This design was run with modified .lib files in place of the original ASAP7 PDK's. Gate delays, capacitances and power were changed (see the excerpt below), so these are not the results of the original ASAP7. The PDK's .lef, .gds and wire RC files are unchanged.

===== src/rtl/sift_offset_refine.sv =====
// Sub-pixel keypoint offset -N/det with one shared restoring divider.
// Components x, y, s are divided in turn, then signed, saturated and flagged.
module sift_offset_refine #(
    parameter int FRAC_BITS = 8,
    parameter int DET_W     = 27,
    parameter int OUT_W     = 12
) (
    input  logic             iclk,
    input  logic             irst_n,
    input  logic             ivalid,
    output logic             oready,
    input  logic [18:0]      idata11,
    input  logic [18:0]      idata21,
    input  logic [18:0]      idata31,
    input  logic [DET_W-1:0] idet,
    output logic             ovalid,
    input  logic             iready,
    output logic [OUT_W-1:0] ooffset_x,
    output logic [OUT_W-1:0] ooffset_y,
    output logic [OUT_W-1:0] ooffset_s,
    output logic             okeep
);

    localparam int ITER = 19 + FRAC_BITS;
    localparam int DW   = 19 + FRAC_BITS;
    localparam int CW   = $clog2(ITER);
    localparam logic [CW-1:0] LAST = CW'(ITER - 1);
    localparam logic [OUT_W-2:0] MAXM = '1;
    localparam logic [OUT_W-2:0] HALF =
        {{(OUT_W-1-FRAC_BITS){1'b0}}, 1'b1, {(FRAC_BITS-1){1'b0}}};

    typedef enum logic [1:0] {
        IDLE,
        DIV,
        FIN,
        DONE
    } state_t;

    state_t state, state_nxt;

    logic [CW-1:0]    cnt;
    logic [1:0]       comp;
    logic [DET_W:0]   rem;
    logic [DW-1:0]    quo;
    logic [DW-1:0]    qx, qy, qs;
    logic [18:0]      my, ms;
    logic             sx, sy, ss;
    logic             dneg, dzero;
    logic [DET_W-1:0] dabs;

    function automatic logic [18:0] mag19(input logic [18:0] v);
        return v[18] ? ~v + 19'd1 : v;
    endfunction

    function automatic logic [DET_W-1:0] magd(input logic [DET_W-1:0] v);
        return v[DET_W-1] ? ~v + DET_W'(1) : v;
    endfunction

    function automatic logic [OUT_W-2:0] sat(input logic [DW-1:0] q);
        return (q > DW'(MAXM)) ? MAXM : q[OUT_W-2:0];
    endfunction

    // Offset is -N/det, so equal operand signs give a negative result.
    function automatic logic [OUT_W-1:0] signed_out(
        input logic [OUT_W-2:0] m,
        input logic             sn,
        input logic             sd
    );
        return (sn == sd && m != '0) ? -{1'b0, m} : {1'b0, m};
    endfunction

    // One restoring step: shift in the next dividend bit, subtract if it fits.
    logic [DET_W:0] rem_sh, rem_sub;
    logic           ge;
    logic [DW-1:0]  quo_nxt;

    always_comb begin
        rem_sh  = {rem[DET_W-1:0], quo[DW-1]};
        ge      = rem[DET_W] | (rem_sh >= {1'b0, dabs});
        rem_sub = rem_sh - {1'b0, dabs};
        quo_nxt = {quo[DW-2:0], ge};
    end

    logic [OUT_W-2:0] mx, my_s, ms_s;
    logic             keep_nxt;

    always_comb begin
        mx       = sat(qx);
        my_s     = sat(qy);
        ms_s     = sat(qs);
        keep_nxt = !dzero && mx <= HALF && my_s <= HALF && ms_s <= HALF;
    end

    always_comb begin
        state_nxt = state;
        unique case (state)
            IDLE: if (ivalid) state_nxt = (idet == '0) ? FIN : DIV;
            DIV:  if (cnt == LAST && comp == 2'd2) state_nxt = FIN;
            FIN:  state_nxt = DONE;
            DONE: if (iready) state_nxt = IDLE;
            default: state_nxt = IDLE;
        endcase
    end

    always_ff @(posedge iclk) begin
        if (!irst_n) state <= IDLE;
        else         state <= state_nxt;
    end

    always_ff @(posedge iclk) begin
        if (!irst_n) begin
            cnt       <= '0;
            comp      <= '0;
            rem       <= '0;
            quo       <= '0;
            qx        <= '0;
            qy        <= '0;
            qs        <= '0;
            my        <= '0;
            ms        <= '0;
            sx        <= 1'b0;
            sy        <= 1'b0;
            ss        <= 1'b0;
            dneg      <= 1'b0;
            dzero     <= 1'b0;
            dabs      <= '0;
            ooffset_x <= '0;
            ooffset_y <= '0;
            ooffset_s <= '0;
            okeep     <= 1'b0;
        end else begin
            unique case (state)
                IDLE: if (ivalid) begin
                    my    <= mag19(idata21);
                    ms    <= mag19(idata31);
                    sx    <= idata11[18];
                    sy    <= idata21[18];
                    ss    <= idata31[18];
                    dneg  <= idet[DET_W-1];
                    dzero <= (idet == '0);
                    dabs  <= magd(idet);
                    comp  <= '0;
                    cnt   <= '0;
                    rem   <= '0;
                    quo   <= {mag19(idata11), {FRAC_BITS{1'b0}}};
                end
                DIV: begin
                    if (cnt == LAST) begin
                        case (comp)
                            2'd0:    qx <= quo_nxt;
                            2'd1:    qy <= quo_nxt;
                            default: qs <= quo_nxt;
                        endcase
                        cnt  <= '0;
                        rem  <= '0;
                        comp <= comp + 2'd1;
                        quo  <= {(comp == 2'd0) ? my : ms, {FRAC_BITS{1'b0}}};
                    end else begin
                        cnt <= cnt + CW'(1);
                        rem <= ge ? rem_sub : rem_sh;
                        quo <= quo_nxt;
                    end
                end
                FIN: begin
                    ooffset_x <= dzero ? '0 : signed_out(mx, sx, dneg);
                    ooffset_y <= dzero ? '0 : signed_out(my_s, sy, dneg);
                    ooffset_s <= dzero ? '0 : signed_out(ms_s, ss, dneg);
                    okeep     <= keep_nxt;
                end
                default: ;
            endcase
        end
    end

    assign ovalid = (state == DONE);
    assign oready = (state == IDLE);

endmodule


===== config.mk =====
export PLATFORM = asap7
export DESIGN_NAME = sift_offset_refine
export DESIGN_NICKNAME = d
export VERILOG_FILES = /design/src/rtl/sift_offset_refine.sv
export SDC_FILE = /design/constraint.sdc
export NUM_CORES = 1
export LEC_CHECK = 0
export BC_NLDM_LIB_FILES = /design/modified/asap7sc7p5t_AO_RVT_FF_nldm_211120.lib /design/modified/asap7sc7p5t_INVBUF_RVT_FF_nldm_220122.lib /design/modified/asap7sc7p5t_OA_RVT_FF_nldm_211120.lib /design/modified/asap7sc7p5t_SIMPLE_RVT_FF_nldm_211120.lib /design/modified/asap7sc7p5t_SEQ_RVT_FF_nldm_220123.lib
export BUFFER_PORTS_ARGS = -buffer_cell BUFx2_ASAP7_75t_R
export CAP_MARGIN = 15
export CORE_ASPECT_RATIO = 0.7
export CORE_MARGIN = 1.2
export CORE_UTILIZATION = 55
export CORNER = BC
export CTS_CLUSTER_DIAMETER = 10
export DETAILED_ROUTE_END_ITERATION = 10
export GPL_TIMING_DRIVEN = 0
export PLACE_DENSITY = 0.72
export SYNTH_ARGS = -nofsm -noshare
export SYNTH_HDL_FRONTEND = slang
export SYNTH_SLANG_ARGS = --single-unit

===== constraint.sdc =====
# times in ps, capacitances in fF
create_clock -name iclk -period 680 [get_ports iclk]
set_input_delay 0 -clock iclk [delete_from_list [all_inputs] [get_ports iclk]]
set_output_delay 0 -clock iclk [all_outputs]
set_load 5 [all_outputs]

===== asap7_excerpts/config.mk =====
# From asap7/config.mk (excerpt)
# The design's config.mk overrides what is set with ?=.
export DONT_USE_CELLS          = *x1p*_ASAP7* *xp*_ASAP7*
export DONT_USE_CELLS          += SDF* ICG*
export IO_PLACER_H             ?= M4
export IO_PLACER_V             ?= M5
export PLACE_DENSITY ?= 0.60
export MIN_ROUTING_LAYER       ?= M2
export MIN_CLK_ROUTING_LAYER   ?= M4
export MAX_ROUTING_LAYER       ?= M7

===== asap7_excerpts/tech.lef =====
# From asap7/lef/asap7_tech_1x_201209.lef (excerpt)
LAYER M1
  TYPE ROUTING ;
  DIRECTION VERTICAL ;
  PITCH 0.036 ;
  WIDTH 0.018 ;
END M1
LAYER M2
  TYPE ROUTING ;
  DIRECTION HORIZONTAL ;
  WIDTH 0.018 ;
  PITCH 0.045 0.036 ;
END M2
LAYER M3
  TYPE ROUTING ;
  DIRECTION VERTICAL ;
  PITCH 0.036 ;
  WIDTH 0.018 ;
END M3
LAYER M4
  TYPE ROUTING ;
  DIRECTION HORIZONTAL ;
  PITCH 0.048 ;
  WIDTH 0.024 ;
END M4
LAYER M5
  TYPE ROUTING ;
  DIRECTION VERTICAL ;
  PITCH 0.048 ;
  WIDTH 0.024 ;
END M5
LAYER M6
  TYPE ROUTING ;
  DIRECTION HORIZONTAL ;
  PITCH 0.064 ;
  WIDTH 0.032 ;
END M6
LAYER M7
  TYPE ROUTING ;
  DIRECTION VERTICAL ;
  PITCH 0.064 ;
  WIDTH 0.032 ;
  TYPE ROUTING ;
  DIRECTION VERTICAL ;
END M7
# From asap7/lef/asap7sc7p5t_28_R_1x_220121a.lef (excerpt)
SITE asap7sc7p5t
  CLASS CORE ;
  SIZE 0.054 BY 0.270 ;
END asap7sc7p5t

===== asap7_excerpts/setRC.tcl =====
# From asap7/setRC.tcl (excerpt)
# Resistance in kohm and capacitance in fF, per um of wire. Final timing uses extracted values instead.
set_layer_rc -layer M2 -resistance 4.62311E-02 -capacitance 1.84542E-01
set_layer_rc -layer M3 -resistance 3.63251E-02 -capacitance 1.53955E-01
set_layer_rc -layer M4 -resistance 2.03083E-02 -capacitance 1.89434E-01
set_layer_rc -layer M5 -resistance 1.93005E-02 -capacitance 1.71593E-01
set_layer_rc -layer M6 -resistance 1.18619E-02 -capacitance 1.76146E-01
set_layer_rc -layer M7 -resistance 1.25311E-02 -capacitance 1.47030E-01
set_wire_rc -signal -resistance 3.23151E-02 -capacitance 1.73323E-01
set_wire_rc -clock -resistance 5.13971E-02 -capacitance 1.44549E-01

===== asap7_excerpts/modified/cells.lib =====
/* modified .lib: these are not the original PDK's values */
/* Excerpt of the modified library that the flow read. It holds, for a selection of cell families,
   the type with the most instances after synthesis of run 1. Some cells of the worst setup path
   after synthesis of run 1 are included. Delay tables are given for some arcs of that path, cut to
   the rows and columns near its slews and loads. Where several tables fit an arc's edges, the
   slowest sets its delay; tables that set no delay on this path are left out. The other tables are
   samples, cut to their first index points. All files have the units and conditions of the first.
   Everything else is left out. */
/* /design/modified/asap7sc7p5t_AO_RVT_FF_nldm_211120.lib (modified) */
library (asap7sc7p5t_AO_RVT_FF_nldm_211120) {
  delay_model : table_lookup;
  capacitive_load_unit (1,ff);
  leakage_power_unit : "1pW";
  time_unit : "1ps";
  voltage_unit : "1V";
  input_threshold_pct_fall : 50;
  input_threshold_pct_rise : 50;
  nom_voltage : 0.77;
  output_threshold_pct_fall : 50;
  output_threshold_pct_rise : 50;
  slew_lower_threshold_pct_fall : 10;
  slew_lower_threshold_pct_rise : 10;
  slew_upper_threshold_pct_fall : 90;
  slew_upper_threshold_pct_rise : 90;
  lu_table_template (delay_template_7x7_x1) {
    variable_1 : input_net_transition;
    variable_2 : total_output_net_capacitance;
  }
  cell (AO21x1_ASAP7_75t_R) {
    area : 0.08748;
    leakage_power () {
      value : 32.806;
    }
    pin (Y) {
      direction : output;
      function : "(A1 * A2) + (B)";
      timing () {
        related_pin : "B";
        timing_sense : positive_unate;
        timing_type : combinational;
        when : "(!A1 * A2)";
        cell_fall (delay_template_7x7_x1) {
          index_1 ("5, 10");
          index_2 ("0.72, 1.44");
          values ( \
            "12.4383, 14.2502", \
            "13.3636, 15.1769" \
          );
        }
      }
    }
    pin (A1) {
      direction : input;
      capacitance : 0.496006;
    }
    pin (A2) {
      direction : input;
      capacitance : 0.507338;
    }
    pin (B) {
      direction : input;
      capacitance : 0.50757;
    }
  }
}
/* /design/modified/asap7sc7p5t_INVBUF_RVT_FF_nldm_220122.lib (modified) */
library (asap7sc7p5t_INVBUF_RVT_FF_nldm_211120) {
  lu_table_template (delay_template_7x7_x1) {
    variable_1 : input_net_transition;
    variable_2 : total_output_net_capacitance;
  }
  cell (BUFx2_ASAP7_75t_R) {
    area : 0.0729;
    leakage_power () {
      value : 40.0102;
    }
    pin (Y) {
      direction : output;
      function : "A";
      timing () {
        related_pin : "A";
        timing_sense : positive_unate;
        timing_type : combinational;
        cell_rise (delay_template_7x7_x1) {
          index_1 ("5, 10");
          index_2 ("1.44, 2.88, 5.76");
          values ( \
            "14.373, 16.9633, 21.5565", \
            "16.1, 18.6837, 23.2798" \
          );
        }
      }
    }
    pin (A) {
      direction : input;
      capacitance : 0.403929;
    }
  }
  cell (INVx1_ASAP7_75t_R) {
    area : 0.04374;
    leakage_power () {
      value : 16.9604;
    }
    pin (Y) {
      direction : output;
      function : "!A";
      timing () {
        related_pin : "A";
        timing_sense : negative_unate;
        timing_type : combinational;
        cell_rise (delay_template_7x7_x1) {
          index_1 ("5, 10, 20");
          index_2 ("0.72, 1.44, 2.88");
          values ( \
            "3.60364, 4.97388, 7.65702", \
            "4.62915, 6.14069, 8.81174", \
            "6.08044, 8.08822, 11.252" \
          );
        }
      }
    }
    pin (A) {
      direction : input;
      capacitance : 0.478601;
    }
  }
}
/* /design/modified/asap7sc7p5t_OA_RVT_FF_nldm_211120.lib (modified) */
library (asap7sc7p5t_OA_RVT_FF_nldm_211120) {
  lu_table_template (delay_template_7x7_x1) {
    variable_1 : input_net_transition;
    variable_2 : total_output_net_capacitance;
  }
  power_lut_template (power_template_7x7_x1) {
    variable_1 : input_transition_time;
    variable_2 : total_output_net_capacitance;
  }
  cell (OA211x2_ASAP7_75t_R) {
    area : 0.11664;
    leakage_power () {
      value : 49.4415;
    }
    pin (Y) {
      direction : output;
      function : "(A1 * B * C) + (A2 * B * C)";
      timing () {
        related_pin : "C";
        timing_sense : positive_unate;
        timing_type : combinational;
        when : "(A1 * A2 * B)";
        cell_fall (delay_template_7x7_x1) {
          index_1 ("5, 10, 20");
          index_2 ("1.44, 2.88");
          values ( \
            "24.1579, 26.7428", \
            "25.5168, 28.1136", \
            "28.4367, 31.0378" \
          );
        }
      }
      internal_power () {
        related_pin : "C";
        when : "(!A1 * A2 * B)";
        rise_power (power_template_7x7_x1) {
          index_1 ("5, 10");
          index_2 ("1.44, 2.88");
          values ( \
            "0.171728, 0.176218", \
            "0.170136, 0.174473" \
          );
        }
      }
    }
    pin (A1) {
      direction : input;
      capacitance : 0.541166;
    }
    pin (A2) {
      direction : input;
      capacitance : 0.570419;
    }
    pin (B) {
      direction : input;
      capacitance : 0.437017;
    }
    pin (C) {
      direction : input;
      capacitance : 0.447261;
    }
  }
}
/* /design/modified/asap7sc7p5t_SIMPLE_RVT_FF_nldm_211120.lib (modified) */
library (asap7sc7p5t_SIMPLE_RVT_FF_nldm_250407) {
  lu_table_template (delay_template_7x7) {
    variable_1 : input_net_transition;
    variable_2 : total_output_net_capacitance;
  }
  power_lut_template (power_template_7x7) {
    variable_1 : input_transition_time;
    variable_2 : total_output_net_capacitance;
  }
  cell (AND2x2_ASAP7_75t_R) {
    area : 0.08748;
    cell_leakage_power : 54.8337;
    leakage_power () {
      value : 54.8337;
    }
    pin (Y) {
      direction : output;
      function : "(A * B)";
      timing () {
        related_pin : "A";
        timing_sense : positive_unate;
        timing_type : combinational;
        cell_fall (delay_template_7x7) {
          index_1 ("5, 10, 20, 40");
          index_2 ("1.44, 2.88");
          values ( \
            "10.3522, 11.9316", \
            "11.5429, 13.1223", \
            "13.871, 15.4512", \
            "17.5571, 19.207" \
          );
        }
      }
    }
    pin (A) {
      direction : input;
      capacitance : 0.475043;
    }
    pin (B) {
      direction : input;
      capacitance : 0.484689;
    }
  }
  cell (MAJx2_ASAP7_75t_R) {
    area : 0.13122;
    cell_leakage_power : 88.6966;
    leakage_power () {
      value : 88.6966;
    }
    pin (Y) {
      direction : output;
      function : "(A * B) + (A * C) + (B * C)";
      timing () {
        related_pin : "A";
        timing_sense : positive_unate;
        timing_type : combinational;
        cell_rise (delay_template_7x7) {
          index_1 ("5, 10, 20");
          index_2 ("1.44, 2.88");
          values ( \
            "13.2292, 15.2759", \
            "14.3789, 16.4225", \
            "16.6534, 18.6908" \
          );
        }
      }
    }
    pin (A) {
      direction : input;
      capacitance : 0.534672;
    }
    pin (B) {
      direction : input;
      capacitance : 1.01307;
    }
    pin (C) {
      direction : input;
      capacitance : 0.872419;
    }
  }
  cell (NAND2x1_ASAP7_75t_R) {
    area : 0.08748;
    cell_leakage_power : 43.8137;
    leakage_power () {
      value : 43.8137;
    }
    pin (Y) {
      direction : output;
      function : "(!A) + (!B)";
    }
    pin (A) {
      direction : input;
      capacitance : 1.00345;
    }
    pin (B) {
      direction : input;
      capacitance : 1.00491;
    }
  }
  cell (NAND3x1_ASAP7_75t_R) {
    area : 0.16038;
    pin (Y) {
      direction : output;
      function : "(!A) + (!B) + (!C)";
      timing () {
        related_pin : "B";
        timing_sense : negative_unate;
        timing_type : combinational;
        cell_rise (delay_template_7x7) {
          index_1 ("10, 20");
          index_2 ("0.72, 1.44");
          values ( \
            "7.7008, 9.15588", \
            "9.89207, 11.5053" \
          );
        }
      }
    }
    pin (A) {
      direction : input;
      capacitance : 1.32123;
    }
    pin (B) {
      direction : input;
      capacitance : 1.28522;
    }
    pin (C) {
      direction : input;
      capacitance : 1.24007;
    }
  }
  cell (NOR2x1_ASAP7_75t_R) {
    area : 0.08748;
    cell_leakage_power : 38.5332;
    leakage_power () {
      value : 38.5332;
    }
    pin (Y) {
      direction : output;
      function : "(!A * !B)";
      timing () {
        related_pin : "A";
        timing_sense : negative_unate;
        timing_type : combinational;
        cell_rise (delay_template_7x7) {
          index_1 ("5, 10, 20");
          index_2 ("0.72, 1.44, 2.88");
          values ( \
            "4.25595, 5.44087, 7.75843", \
            "5.02041, 6.24315, 8.57231", \
            "6.00528, 7.46313, 10.0512" \
          );
        }
      }
    }
    pin (A) {
      direction : input;
      capacitance : 0.751714;
    }
    pin (B) {
      direction : input;
      capacitance : 0.761891;
    }
  }
  cell (OR3x1_ASAP7_75t_R) {
    area : 0.08748;
    cell_leakage_power : 30.5788;
    leakage_power () {
      value : 30.5788;
    }
    pin (Y) {
      direction : output;
      function : "(A) + (B) + (C)";
    }
    pin (A) {
      direction : input;
      capacitance : 0.457587;
    }
    pin (B) {
      direction : input;
      capacitance : 0.429231;
    }
    pin (C) {
      direction : input;
      capacitance : 0.452388;
    }
  }
  cell (OR4x1_ASAP7_75t_R) {
    area : 0.10206;
    pin (Y) {
      direction : output;
      function : "(A) + (B) + (C) + (D)";
      timing () {
        related_pin : "C";
        timing_sense : positive_unate;
        timing_type : combinational;
        cell_fall (delay_template_7x7) {
          index_1 ("5, 10");
          index_2 ("2.88, 5.76, 11.52");
          values ( \
            "26.7302, 33.2249, 44.7996", \
            "27.4562, 33.9524, 45.532" \
          );
        }
      }
    }
    pin (A) {
      direction : input;
      capacitance : 0.459851;
    }
    pin (B) {
      direction : input;
      capacitance : 0.429551;
    }
    pin (C) {
      direction : input;
      capacitance : 0.428634;
    }
    pin (D) {
      direction : input;
      capacitance : 0.44131;
    }
  }
  cell (XNOR2x2_ASAP7_75t_R) {
    area : 0.16038;
    cell_leakage_power : 98.7936;
    leakage_power () {
      value : 98.7936;
    }
    pin (Y) {
      direction : output;
      function : "(A * B) + (!A * !B)";
      timing () {
        related_pin : "B";
        timing_sense : negative_unate;
        timing_type : combinational;
        when : "!A";
        cell_fall (delay_template_7x7) {
          index_1 ("10, 20");
          index_2 ("1.44, 2.88");
          values ( \
            "22.1537, 24.3807", \
            "23.7965, 26.0247" \
          );
        }
      }
      internal_power () {
        related_pin : "B";
        rise_power (power_template_7x7) {
          index_1 ("5, 10, 20");
          index_2 ("1.44, 2.88, 5.76");
          values ( \
            "1.25563, 1.27545, 1.29227", \
            "1.24364, 1.26227, 1.28012", \
            "1.23637, 1.25537, 1.27338" \
          );
        }
      }
    }
    pin (A) {
      direction : input;
      capacitance : 0.919904;
    }
    pin (B) {
      direction : input;
      capacitance : 0.862189;
    }
  }
}
/* /design/modified/asap7sc7p5t_SEQ_RVT_FF_nldm_220123.lib (modified) */
library (asap7sc7p5t_SEQ_RVT_FF_nldm_220123) {
  lu_table_template (delay_template_7x7) {
    variable_1 : input_net_transition;
    variable_2 : total_output_net_capacitance;
  }
  power_lut_template (passive_power_template_7x1) {
    variable_1 : input_transition_time;
  }
  cell (DFFHQNx1_ASAP7_75t_R) {
    area : 0.2916;
    leakage_power () {
      value : 90.4188;
    }
    pin (QN) {
      direction : output;
      function : "IQN";
      timing () {
        related_pin : "CLK";
        timing_sense : non_unate;
        timing_type : rising_edge;
        cell_rise (delay_template_7x7) {
          index_1 ("5, 10");
          index_2 ("0.72, 1.44, 2.88");
          values ( \
            "22.2782, 24.4769, 28.0717", \
            "23.3163, 25.4887, 29.0877" \
          );
        }
      }
    }
    pin (CLK) {
      direction : input;
      capacitance : 0.51157;
      internal_power () {
        when : "(!D * !QN)";
        fall_power (passive_power_template_7x1) {
          index_1 ("5, 10, 20");
          values ( \
            "0.810231, 0.803691, 0.79787" \
          );
        }
      }
    }
    pin (D) {
      direction : input;
      capacitance : 0.608923;
    }
    ff (IQN,IQNN) {
      clocked_on : "CLK";
      next_state : "!D";
    }
  }
}

Results with the modified .lib:
Yosys cells after proc, flatten, opt, wreduce, memory -nomap -nowiden
Index checks and enable logic that the tools add are counted.
W data, S select, Z words.

cells by class
  add/sub/neg operators = 10
  order comparisons = 7
  equal/unequal tests = 13
  muxes and demuxes = 32
  bitwise logic cells = 6
  reduce and logical (&&, ||, !) cells = 23

operators with widths
  cell                     count
  $mux W28                 3
  $gt A27 B11 Y1 const B   3
  $mux W27                 3
  $mux W19                 4
  $mux W12                 6
  $add A19 B1 Y19 const B  3
  $not A19 Y19             3
  $pmux W28 S2             1
  $pmux W27 S2             1
  $neg A11 Y12             3
  $le A11 B8 Y1 const B    3
  $mux W11                 3
  $reduce_bool A11 Y1      3
  $ge A28 B27 Y1           1
  $sub A28 B27 Y28         1
  $add A27 B1 Y27 const B  1
  $logic_not A27 Y1        1
  $not A27 Y27             1
  $reduce_and A3 Y1        5
  $mux W2                  6
  $mux W5                  2
  $pmux W5 S2              1
  $pmux W2 S4              1
  $logic_and A1 B1 Y1      7
  other kinds (16)         25

storage, ports and cells
  bits in registers = 252
  input port bits = 88
  output and inout port bits = 39
  logic and storage cells = 111

Logic depth before layout (Yosys ltp)
Gate-level depths: netlist of run 1.

  word-level depth = 6
  gate-level depth with buffers = 14
  gate-level depth less buffers = 12

Least setup slack after synthesis of run 1
No wires, ideal clock.

  path type = register to register
  start point = register dabs[11]
  end point = register rem[16]
  library setup time = 9.9 ps
  arrival = 250.6 ps
  required time = 670.1 ps
  setup slack = 419.6 ps
  stages on the path, launching flop included = 14
  buffers on the path = 4
  clock period less this slack = 260.4 ps
  path through = DFFHQNx1 BUFx2 XNOR2x2 AND2x2 OA211x2 AO21x1 OA21x2 OR4x1 AND2x2 BUFx2 BUFx4f NAND3x1 AO32x1 BUFx2

between the ends
  cells in the longest elaborated chain, start to end = 5
  elaborated cells between the ends (all ways) = 6
  classes of those cells = add/sub (1); order compare (1); mux (3); bitwise (1)

RTL lines
  item                    RTL line  text
  start, declared         49        logic [DET_W-1:0] dabs;
  start signal, assigned  141       dabs <= magd(idet);
  $ge A28 B27 Y1          79        ge = rem[DET_W] | (rem_sh >= {1'b0, dabs});
  $or A1 B1 Y1            79
  $mux W28 (*)            160       rem <= ge ? rem_sub : rem_sh;
  $mux W28 (*)            148       if (cnt == LAST) begin
  $pmux W28 S2 (*)        132       unique case (state)
  end signal, assigned    160
  end, declared           43        logic [DET_W:0] rem;

Mark *: on every way between the ends. The rest lies on a longest branch, timed or not.
A chain may end at the register's enable or synchronous reset.

Worst setup path in the final report of run 1
  start point = register dabs[11]
  end point = register rem[20]

The elaborated chain is that of the path after synthesis.

Cells and area after synthesis of run 1, for the excerpt's cell types
cells by type
  cell type                      count  area of all instances (sq um)
  DFFHQNx1                       252    73.483
  OA211x2                        203    23.678
  INVx1                          202    8.835
  NAND2x1                        187    16.359
  BUFx2                          154    11.227
  AND2x2                         131    11.460
  XNOR2x2                        122    19.566
  AO21x1                         94     8.223
  OR3x1                          70     6.124
  NOR2x1                         27     2.362
  MAJx2                          12     1.575
  OR4x1                          10     1.021
  NAND3x1                        8      1.283
  types not in the excerpt (29)  408    48.508
  total                          1880   233.703

Worst setup path after synthesis of run 1, arc by arc
No wires, ideal clock.

launch
  path type = register to register
  clock arrival at the launching flip-flop = 0.0 ps

arc by arc
  cell type  timing arc  edges         input transition (ps)  load capacitance (fF)  arc delay (ps)  output arrival (ps)
  DFFHQNx1   CLK -> QN   rise -> rise  0.0                    0.40                   20.3            20.3
  BUFx2      A -> Y      rise -> rise  6.9                    4.09                   19.6            39.8
  XNOR2x2    B -> Y      rise -> fall  17.0                   0.95                   22.5            62.4
  AND2x2     A -> Y      fall -> fall  6.4                    2.21                   11.5            73.9
  OA211x2    C -> Y      fall -> fall  6.4                    1.29                   24.3            98.1
  AO21x1     B -> Y      fall -> fall  9.7                    1.41                   15.1            113.2
  OA21x2     A1 -> Y     fall -> fall  8.7                    0.43                   14.3            127.5
  OR4x1      C -> Y      fall -> fall  5.0                    3.33                   27.7            155.2
  AND2x2     A -> Y      fall -> fall  18.7                   1.42                   13.6            168.7
  BUFx2      A -> Y      fall -> fall  5.2                    5.14                   20.9            189.6
  BUFx4f     A -> Y      fall -> fall  17.7                   10.61                  24.9            214.5
  NAND3x1    B -> Y      fall -> rise  18.6                   0.38                   8.8             223.3
  AO32x1     A2 -> Y     rise -> rise  8.9                    0.40                   13.7            237.0
  BUFx2      A -> Y      rise -> rise  6.8                    0.61                   13.5            250.6

at the end point
  arrival = 250.6 ps
  required time = 670.1 ps
  setup slack = 419.6 ps

Results with the modified .lib:
==> flow_metrics.env, run 1 <==
export IMPL_post_dp_hpwl_um=4370
export IMPL_area_growth_pct=18.6
export IMPL_post_route_drc_count=0
export IMPL_cts_buffer_depth=3
export IMPL_start_util_pct=55.9
export IMPL_crit_path_start_kind="flop"
export IMPL_max_cap_violations=0
export IMPL_numClockSinks=252
export IMPL_tightest_slew_ps=61.5
export IMPL_ys_types=42
export IMPL_wl_per_cell_um=2.47
export IMPL_cp_end_kind="flop"
export IMPL_ys_ff_latch=252
export IMPL_grt_pass1_wl_um=9210
export IMPL_synthesis_nets=1969
export IMPL_worstHoldStart="idet[24]"
export IMPL_ff2ff_setup_slack_ps=384
export IMPL_dieWidth_um=27.0
export IMPL_fp_dieArea_um2=531
export IMPL_slew_violations=0
export IMPL_min_to="dzero"
export IMPL_routabilityCongestion=0.607
export IMPL_num_io_pins=127
export IMPL_grt_pass1_vias=17400
export IMPL_clock_fmax_ghz=3.38
export IMPL_wirelength_um=6110
export IMPL_hp_class="input pin to flop"
export IMPL_r2r_worst_path_cells=13
export IMPL_rsz0062_at_grt="no"
export IMPL_placedCellCount=2128
export IMPL_ys_flop_type="DFFHQNx1"
export IMPL_coreArea_um2=418
export IMPL_vdd_drop_max_mv=3.92
export IMPL_clock_latency_ps=73
export IMPL_port_buffers=122
export IMPL_num_rows=63
export IMPL_worstPathArrival_ps=360
export IMPL_synth_avg_cell_area_um2=0.124
export IMPL_die_height_um=19.6
export IMPL_synth_top_cell_area_share_pct=31.4
export IMPL_synth_commonest_cells="DFFHQNx1 (252), OA211x2 (203), INVx1 (202), NAND2x1 (187), BUFx2 (154)"
export IMPL_vias=19500
export IMPL_drive_gt1_share_pct=53.2
export IMPL_slew_limit_headroom_pct=80.8
export IMPL_cp_required_ps=744
export IMPL_avgViaCountPerCell=7.85
export IMPL_synth_area_leader_cell="DFFHQNx1"
export IMPL_n_antenna_cell=0
export IMPL_clk_pin_slew_ps=12
export IMPL_seq_area_frac_synth_pct=31.4
export IMPL_numCtsBuffers=19
export IMPL_drtPass1Iterations=4
export IMPL_rr_endpoint="rem[20]"
export IMPL_drtAntennaViolNets=0
export IMPL_final_cells=2478
export IMPL_grt_max_degree=21
export IMPL_ctsResizeCount=0
export IMPL_hold_depth=6
export IMPL_period_share_pct=43.5
export IMPL_synthTopCellsByArea="DFFHQNx1 (31%), OA211x2 (10%), XNOR2x2 (8.4%), NAND2x1 (7.0%), AND2x2 (4.9%)"
export IMPL_timing_rr_start="dabs[11]"
export IMPL_drtIter0Drc=594
export IMPL_async_flop_share_pct=0
export IMPL_final_hold_viol_count=0
export IMPL_status="finished, final reports clean"
export IMPL_htreeDepth=1
export IMPL_path_max_fanout=10
export IMPL_syn_cell_area_um2=234
export IMPL_cts_setup_buffers=0
export IMPL_powerDensity_mw_per_mm2=8820
export IMPL_setup_viol=0
export IMPL_overflow=0
export IMPL_layout_min_cycle_time_ps=296
export IMPL_ys_warn_count=1
export IMPL_cts_root_buf="BUFx8"
export IMPL_finalSetupTns_ps=0
export IMPL_fin_skew_ps=7.48
export IMPL_grt_usage_pct=13.4
export IMPL_power_leakage_nw=107
export IMPL_syn_inst=1880
export IMPL_nNetsFinal=2429
export IMPL_synth_most_common_cell="DFFHQNx1"
export IMPL_critPathKind="flop to flop"
export IMPL_cts_tree="done"
## report_power, final
part	total, W	switching (W)	leakage [nW]	internal, W
clock network	0.000502	0.000219	3.43	0.000283
logic	0.00121	0.000566	78.5	0.000643
registers	0.000733	0.0000325	24.7	0.000700
total	0.00244	0.000817	107	0.00163
## registers in the layout, indices dropped and copies added (netlist names)
name       cells
rem           28
dabs          27
qs            27
quo           27
qx            27
qy            27
ms            19
my            19
ooffset_s     12
ooffset_x     12
ooffset_y     12
cnt            5
comp           2
state          2
dneg           1
dzero          1
okeep          1
ss             1
sx             1
sy             1
## critical path, stage by stage, from the launching register on
cell      delay (ps)
DFFHQNx1          23
BUFx2             21
XNOR2x2           23
AND2x2            12
OA211x2           25
AO21x1            17
OA21x2            16
OR4x1             32
AND2x2            16
BUFx2             26
BUFx4f            30
NAND3x1           11
AO32x1            15
BUFx2             14
## cells by family after synthesis
kind of cell,count (synthesis),share of synthesized area [%]
flip-flops,252,31.4
XOR/XNOR,152,10.4
buffers and inverters,362,8.82
adder cells (fa/ha/maj),13,0.761
AND/OR/NAND/NOR,592,23.1
AO/OA/AOI/OAI,509,25.5
## worst max path at each step
stage / from / endpoint / slack (ps) / cells past startpoint
2_1_floorplan: dabs[11] / rem[16] / 420 / 13
3_3_place_gp: dabs[11] / rem[20] / 389 / 13
3_5_place_dp: dabs[11] / rem[20] / 389 / 13
4_1_cts: dabs[5] / rem[18] / 388 / 13
5_1_grt: dabs[11] / rem[20] / 378 / 13
6_report: dabs[11] / rem[20] / 384 / 13
## stage by stage
stage	area (µm²)	setup slack [ps]	hold slack [ps]	util (%)	power, W
floorplan	234	420	6.97	-	0.00175
global placement	246	389	24.2	58.9	0.00189
detailed placement	246	389	24.2	58.9	0.00189
CTS	277	388	0.0695	66.3	0.00243
global route	277	378	1.76	66.3	0.00251
finish	277	384	3.25	66.3	0.00244
## per-layer routing
layer	up-vias	wire, µm	global-route usage [%]
M1	7366	-	-
M7	-	0	0
M4	128	766	2.98
M6	0	6	0
M2	10500	2450	34.9
M3	1424	2760	25.7
M5	4	131	1.83
## repair_timing
item                                    in CTS  in global routing
endpoints found under the hold margin      101                  1
hold buffers                               316                  1
endpoints found under the setup margin       0                  0
## cells in the final DEF (no fill, tap or decap), types with 10 or more instances in the layout
cell type,count
OR4x1,10
NOR2x1,27
OAI22x1,33
AOI21x1,15
AND3x1,70
XOR2x2,30
DFFHQNx1,252
XNOR2x2,122
NAND2x1,187
INVx1,202
BUFx2,593
OA211x2,203
AND2x2,131
MAJx2,12
OA21x2,59
AOI211x1,11
OAI21x1,25
AND4x1,22
AND5x1,13
OR2x2,35
BUFx16f,16
AO22x1,16
AO21x1,94
OR3x1,70
AO32x1,22
OR5x1,10
## cell type report
cell class	instances	area [µm²]
fillers	2159	141
multi-input cells	1266	140
flip-flops and latches	252	73.5
repair buffers	439	32.0
plain buffers	160	11.8
inverters	202	8.84
clock buffers	22	6.12
well taps	126	3.67
clock inverters	11	1.74
Power figures use the tool's default switching activity.
==> run 2: changes to the inputs <==
- clock period: 680 -> 300 ps (I/O delays scaled with it)
Results with the modified .lib:
==> flow_metrics.env, run 2 (synthesized netlist as in run 1, its figures left out) <==
export IMPL_cp_required_ps=364
export IMPL_worstHoldStart="idet[24]"
export IMPL_cts_buffer_depth=3
export IMPL_slew_limit_headroom_pct=80.8
export IMPL_worst_hold_slack_ps=3.25
export IMPL_multi_input_area_um2=140
export IMPL_drtAntennaViolNets=0
export IMPL_worstPathArrival_ps=356
export IMPL_clock_fmax_ghz=3.43
export IMPL_crit_path_start_kind="flop"
export IMPL_path_max_fanout=10
export IMPL_hold_depth=6
export IMPL_clk_pin_slew_ps=12
export IMPL_fin_skew_ps=7.48
export IMPL_routabilityCongestion=0.607
export IMPL_critical_path_top_delay_family="buffers and inverters"
export IMPL_cp_cell_sequence="BUFx2 > XNOR2x2 > AND2x2 > OA211x2 > AO21x1 > OA21x2 > OR4x1 > AND2x2 > BUFx2 > BUFx6f > NAND3x1 > AO32x1 > BUFx2"
export IMPL_nNetsFinal=2429
export IMPL_grt_usage_pct=13.4
export IMPL_grt_pass1_wl_um=9210
export IMPL_setup_viol=0
export IMPL_wirelength_um=6110
export IMPL_rsz0062_at_grt="no"
export IMPL_slowest_delay_ps=32
export IMPL_cts_tree="done"
export IMPL_min_to="dzero"
export IMPL_num_io_pins=127
export IMPL_final_hold_viol_count=0
export IMPL_coreArea_um2=418
export IMPL_layout_commonest_cell="BUFx2"
export IMPL_timing_rr_start="dabs[11]"
export IMPL_start_util_pct=55.9
export IMPL_status="finished, final reports clean"
export IMPL_powerDensity_mw_per_mm2=20000
export IMPL_dieWidth_um=27.0
export IMPL_drtIter0Drc=592
export IMPL_critPathKind="flop to flop"
export IMPL_tightest_slew_ps=61.5
export IMPL_post_dp_hpwl_um=4370
export IMPL_rr_endpoint="rem[20]"
export IMPL_cp_end_kind="flop"
export IMPL_overflow=0
export IMPL_numCtsBuffers=19
export IMPL_cpMaxStageDelayCell="OR4x1"
export IMPL_finalSetupTns_ps=0
export IMPL_final_seq_area_um2=73.5
export IMPL_power_leakage_nw=107
export IMPL_layout_min_cycle_time_ps=292
export IMPL_drtPass1Iterations=4
export IMPL_regMostFlops="rem"
export IMPL_wl_per_cell_um=2.47
export IMPL_htreeDepth=1
export IMPL_post_route_drc_count=0
export IMPL_clock_latency_ps=73
export IMPL_hp_class="input pin to flop"
export IMPL_vias=19500
export IMPL_port_buffers=122
export IMPL_fin_area_um2=277
export IMPL_area_growth_pct=18.6
export IMPL_period_share_pct=97.2
export IMPL_dpl_cell_area_um2=246
export IMPL_avgViaCountPerCell=7.85
export IMPL_die_height_um=19.6
export IMPL_vdd_drop_max_mv=8.90
export IMPL_numClockSinks=252
export IMPL_num_rows=63
export IMPL_fp_dieArea_um2=531
export IMPL_cts_setup_buffers=0
export IMPL_grt_pass1_vias=17400
export IMPL_ff2ff_setup_slack_ps=8
export IMPL_drive_gt1_share_pct=53.2
export IMPL_cpMostUsedCell="BUFx2"
export IMPL_final_cell_mix="BUFx2 (593), DFFHQNx1 (252), OA211x2 (203)"
export IMPL_largest_reg_flops=28
export IMPL_max_cap_violations=0
export IMPL_slew_violations=0
export IMPL_cts_root_buf="BUFx8"
export IMPL_grt_max_degree=21
export IMPL_r2r_worst_path_cells=13
export IMPL_crit_buf_inv=4
export IMPL_n_antenna_cell=0
export IMPL_nFillCells=2158
export IMPL_p_total_w=0.00555
==> run 2: per-stage QoR <==
stage,utilization [%],cells,setup slack (ps)
2_1_floorplan,-,1880,39.6
3_3_place_gp,58.9,2128,9.38
3_5_place_dp,58.9,2128,9.43
4_1_cts,66.3,2477,7.60
5_1_grt,66.3,2478,2.09
6_report,66.3,2478,8.37
==> run 2: metal layers <==
metal	track usage [%]	wire [µm]	share of wire [%]
M7	0	0	0
M6	0	6	0.098
M5	1.83	131	2.1
M4	2.98	766	13
M3	25.7	2760	45
M2	34.9	2450	40
==> run 2: tightest hold or removal path, cell delays in order <==
cell     delay (ps)
BUFx2            11
BUFx2            14
BUFx2            15
OR3x2            13
OAI21x1           6
OA211x2          21
==> run 2: worst max-delay path by stage <==
stage	end	cells after the start	start
final	rem[20]	13	dabs[11]
after global routing	rem[20]	13	dabs[11]
after CTS	rem[18]	13	dabs[5]
after detailed placement	rem[20]	13	dabs[11]
after global placement	rem[20]	13	dabs[11]
after floorplan	rem[16]	13	dabs[11]
==> run 2: layout make-up <==
cell class                      count  area share, %
Tap cell                          126           1.33
Sequential cell                   252           26.5
Buffer                            160           4.26
Clock buffer                       22           2.21
Inverter                          202           3.19
Timing Repair Buffer              439           11.5
Multi-Input combinational cell   1266           50.3
Clock inverter                     11          0.626
==> run 2: power by group <==
| group | leakage (nW) | internal (W) | switching [W] |
|---|---|---|---|
| Sequential | 24.7 | 0.00159 | 0.0000736 |
| Combinational | 78.6 | 0.00146 | 0.00128 |
| Clock | 3.43 | 0.000642 | 0.000495 |
==> run 2: repair_timing <==
| action | 4_1_cts | 5_1_grt |
|---|---|---|
| hold endpoints to repair | 101 | 1 |
| endpoints found under the setup margin | 0 | 3 |
| resized for setup | 0 | 1 |
| hold buffers | 316 | 1 |
==> run 3: changes to the inputs <==
--- a/config.mk
+++ b/config.mk
@@ -8,3 +8,3 @@
 export BC_NLDM_LIB_FILES = /design/modified/asap7sc7p5t_AO_RVT_FF_nldm_211120.lib /design/modified/asap7sc7p5t_INVBUF_RVT_FF_nldm_220122.lib /design/modified/asap7sc7p5t_OA_RVT_FF_nldm_211120.lib /design/modified/asap7sc7p5t_SIMPLE_RVT_FF_nldm_211120.lib /design/modified/asap7sc7p5t_SEQ_RVT_FF_nldm_220123.lib
-export BUFFER_PORTS_ARGS = -buffer_cell BUFx2_ASAP7_75t_R
+export BUFFER_PORTS_ARGS = -buffer_cell BUFx3_ASAP7_75t_R
 export CAP_MARGIN = 15
@@ -14,2 +14,3 @@
 export CORNER = BC
+export CTS_BUF_LIST = BUFx16f_ASAP7_75t_R
 export CTS_CLUSTER_DIAMETER = 10
==> constraint.sdc (replaced) <==
# times in ps, capacitances in fF
create_clock -name iclk -period 300 [get_ports iclk]
set_input_delay 30 -clock iclk [delete_from_list [all_inputs] [get_ports iclk]]
set_output_delay 30 -clock iclk [all_outputs]
set_load 5 [all_outputs]
Results with the modified .lib:
==> flow_metrics.env, run 3 (synthesized netlist as in run 1, its figures left out) <==
export IMPL_status="finished, final reports clean"
export IMPL_nFillCells=2249
export IMPL_crit_path_start_kind="flop"
export IMPL_slowest_delay_ps=31
export IMPL_layout_setup_ws_ps=7.57
export IMPL_pwr_share_clk_pct=20.6
export IMPL_p_int_w=0.00363
export IMPL_critPathKind="flop to flop"
export IMPL_cts_tree="done"
export IMPL_start_util_pct=55.9
export IMPL_drive_gt1_share_pct=46.2
export IMPL_cts_buffer_depth=3
export IMPL_dieWidth_um=27.0
export IMPL_drtAntennaViolNets=0
export IMPL_post_place_ws_ps=-6.54
export IMPL_grt_pass1_vias=15500
export IMPL_clk_pin_slew_ps=14
export IMPL_slew_violations=0
export IMPL_coreArea_um2=418
export IMPL_grt_usage_pct=12.6
export IMPL_final_cell_mix="DFFHQNx1 (252), INVx1 (203), OA211x2 (203)"
export IMPL_drt_m2_wl_um=2420
export IMPL_p_sw_w=0.00185
export IMPL_crit_buf_inv=4
export IMPL_clock_fmax_ghz=3.42
export IMPL_path_max_fanout=11
export IMPL_pwr_share_seq_pct=30.4
export IMPL_finalSetupTns_ps=0
export IMPL_drtIter0Drc=561
export IMPL_die_height_um=19.6
export IMPL_hp_class="input pin to flop"
export IMPL_area_growth_pct=9.85
export IMPL_pwr_share_comb_pct=49.0
export IMPL_vdd_drop_max_mv=9.94
export IMPL_n_antenna_cell=0
export IMPL_fin_skew_ps=6.70
export IMPL_largest_reg_flops=28
export IMPL_layout_commonest_cell="DFFHQNx1"
export IMPL_ff2ff_setup_slack_ps=8
export IMPL_hold_depth=3
export IMPL_power_leakage_nw=102
export IMPL_r2r_worst_path_cells=12
export IMPL_regMostFlops="rem"
export IMPL_cp_cell_sequence="BUFx2 > OA211x2 > AO21x1 > MAJx2 > OR3x1 > OR4x1 > AND2x2 > BUFx2 > BUFx3 > NAND3x1 > AO32x1 > BUFx2"
export IMPL_num_io_pins=127
export IMPL_wl_per_cell_um=2.65
export IMPL_nNetsFinal=2124
export IMPL_fp_dieArea_um2=531
export IMPL_cp_end_kind="flop"
export IMPL_cpMostUsedCell="BUFx2"
export IMPL_cp_required_ps=353
export IMPL_avgViaCountPerCell=8.28
export IMPL_post_dp_hpwl_um=4390
export IMPL_wl_m3_um=2470
export IMPL_cpMaxStageDelayCell="OR4x1"
export IMPL_tightest_slew_ps=60.5
export IMPL_grt_pass1_wl_um=8530
export IMPL_layout_min_cycle_time_ps=292
export IMPL_port_buffers=122
export IMPL_rsz0062_at_grt="no"
export IMPL_slew_limit_headroom_pct=81.1
export IMPL_numClockSinks=252
export IMPL_numCtsBuffers=19
export IMPL_worstPathArrival_ps=346
export IMPL_final_hold_viol_count=0
export IMPL_switching_share_pct=33.7
export IMPL_cp_depth=12
export IMPL_drtPass1Iterations=4
export IMPL_routabilityCongestion=0.595
export IMPL_clock_latency_ps=62
export IMPL_max_cap_violations=0
export IMPL_wirelength_um=5750
export IMPL_period_share_pct=97.5
export IMPL_routed_top_layer="M5"
export IMPL_powerDensity_mw_per_mm2=21300
export IMPL_setup_viol=0
export IMPL_vias=18000
export IMPL_wl_m4_um=719
export IMPL_num_rows=63
export IMPL_htreeDepth=1
export IMPL_grt_max_degree=21
export IMPL_post_route_drc_count=0
export IMPL_critical_path_top_delay_family="buffers and inverters"
export IMPL_overflow=0
export IMPL_cts_root_buf="BUFx16f"
-- run 3: changes by cell type in the layout (fill, tap and decap cells not counted), sizes merged --
cell  before  now
BUF      621  313
INV      211  213
-- run 3: layout make-up --
cell class,instances,area [µm²],area share (%)
clock buffer,19,6.09,2.37
multi-input combinational,1266,140,54.4
buffer,160,11.8,4.60
clock inverter,13,1.65,0.642
timing repair buffer,134,11.6,4.51
tap,126,3.67,1.43
inverter,202,8.84,3.44
sequential,252,73.5,28.6
-- run 3: per-stage QoR --
| step | cell area, µm² | power [W] | utilization [%] | cells | hold slack [ps] |
|---|---|---|---|---|---|
| after floorplan | 234 | 0.00396 | - | 1880 | 29.5 |
| after global placement | 248 | 0.00429 | 59.4 | 2128 | 31.7 |
| after detailed placement | 248 | 0.00432 | 59.4 | 2128 | 31.7 |
| after CTS | 257 | 0.00541 | 61.4 | 2170 | 0.623 |
| after global routing | 257 | 0.00561 | 61.4 | 2172 | 1.87 |
| final | 257 | 0.00547 | 61.4 | 2172 | 3.85 |
-- run 3: metal layers --
layer / vias up / track usage (%)
M7: - / 0
M6: 0 / 0
M5: 0 / 2.03
M4: 137 / 3.24
M3: 1356 / 22.4
M2: 9732 / 34.1
M1: 6755 / -
-- run 3: path summary, 6_finish.rpt --
path	from	end
setup reg to reg	dabs[25]	rem[14]
hold / removal	idata11[15]	quo[23]
hold reg to reg	ooffset_y[10]	ooffset_y[10]
setup / recovery	dabs[25]	rem[14]
-- run 3: power by group through the flow --
stage / Clock [W] / Sequential (W) / Combinational, W
3_5_place_dp: 0 / 0.00171 / 0.00261
5_1_grt: 0.00116 / 0.00167 / 0.00278
4_1_cts: 0.00113 / 0.00166 / 0.00262
6_report: 0.00113 / 0.00166 / 0.00268
2_1_floorplan: 0 / 0.00169 / 0.00226
3_3_place_gp: 0 / 0.00171 / 0.00258
-- run 3: worst reg2reg max path, stage by stage, from the launching register on --
cell      delay, ps
DFFHQNx1         28
BUFx2            30
OA211x2          27
AO21x1           17
MAJx2            16
OR3x1            21
OR4x1            32
AND2x2           17
BUFx2            27
BUFx3            32
NAND3x1          10
AO32x1           14
BUFx2            14
-- run 3: repair_timing --
item,CTS,global route
endpoints found under the setup margin,0,7
setup buffers,0,1
endpoints found under the hold margin,8,0
gates resized for setup,0,2
hold buffers,10,0
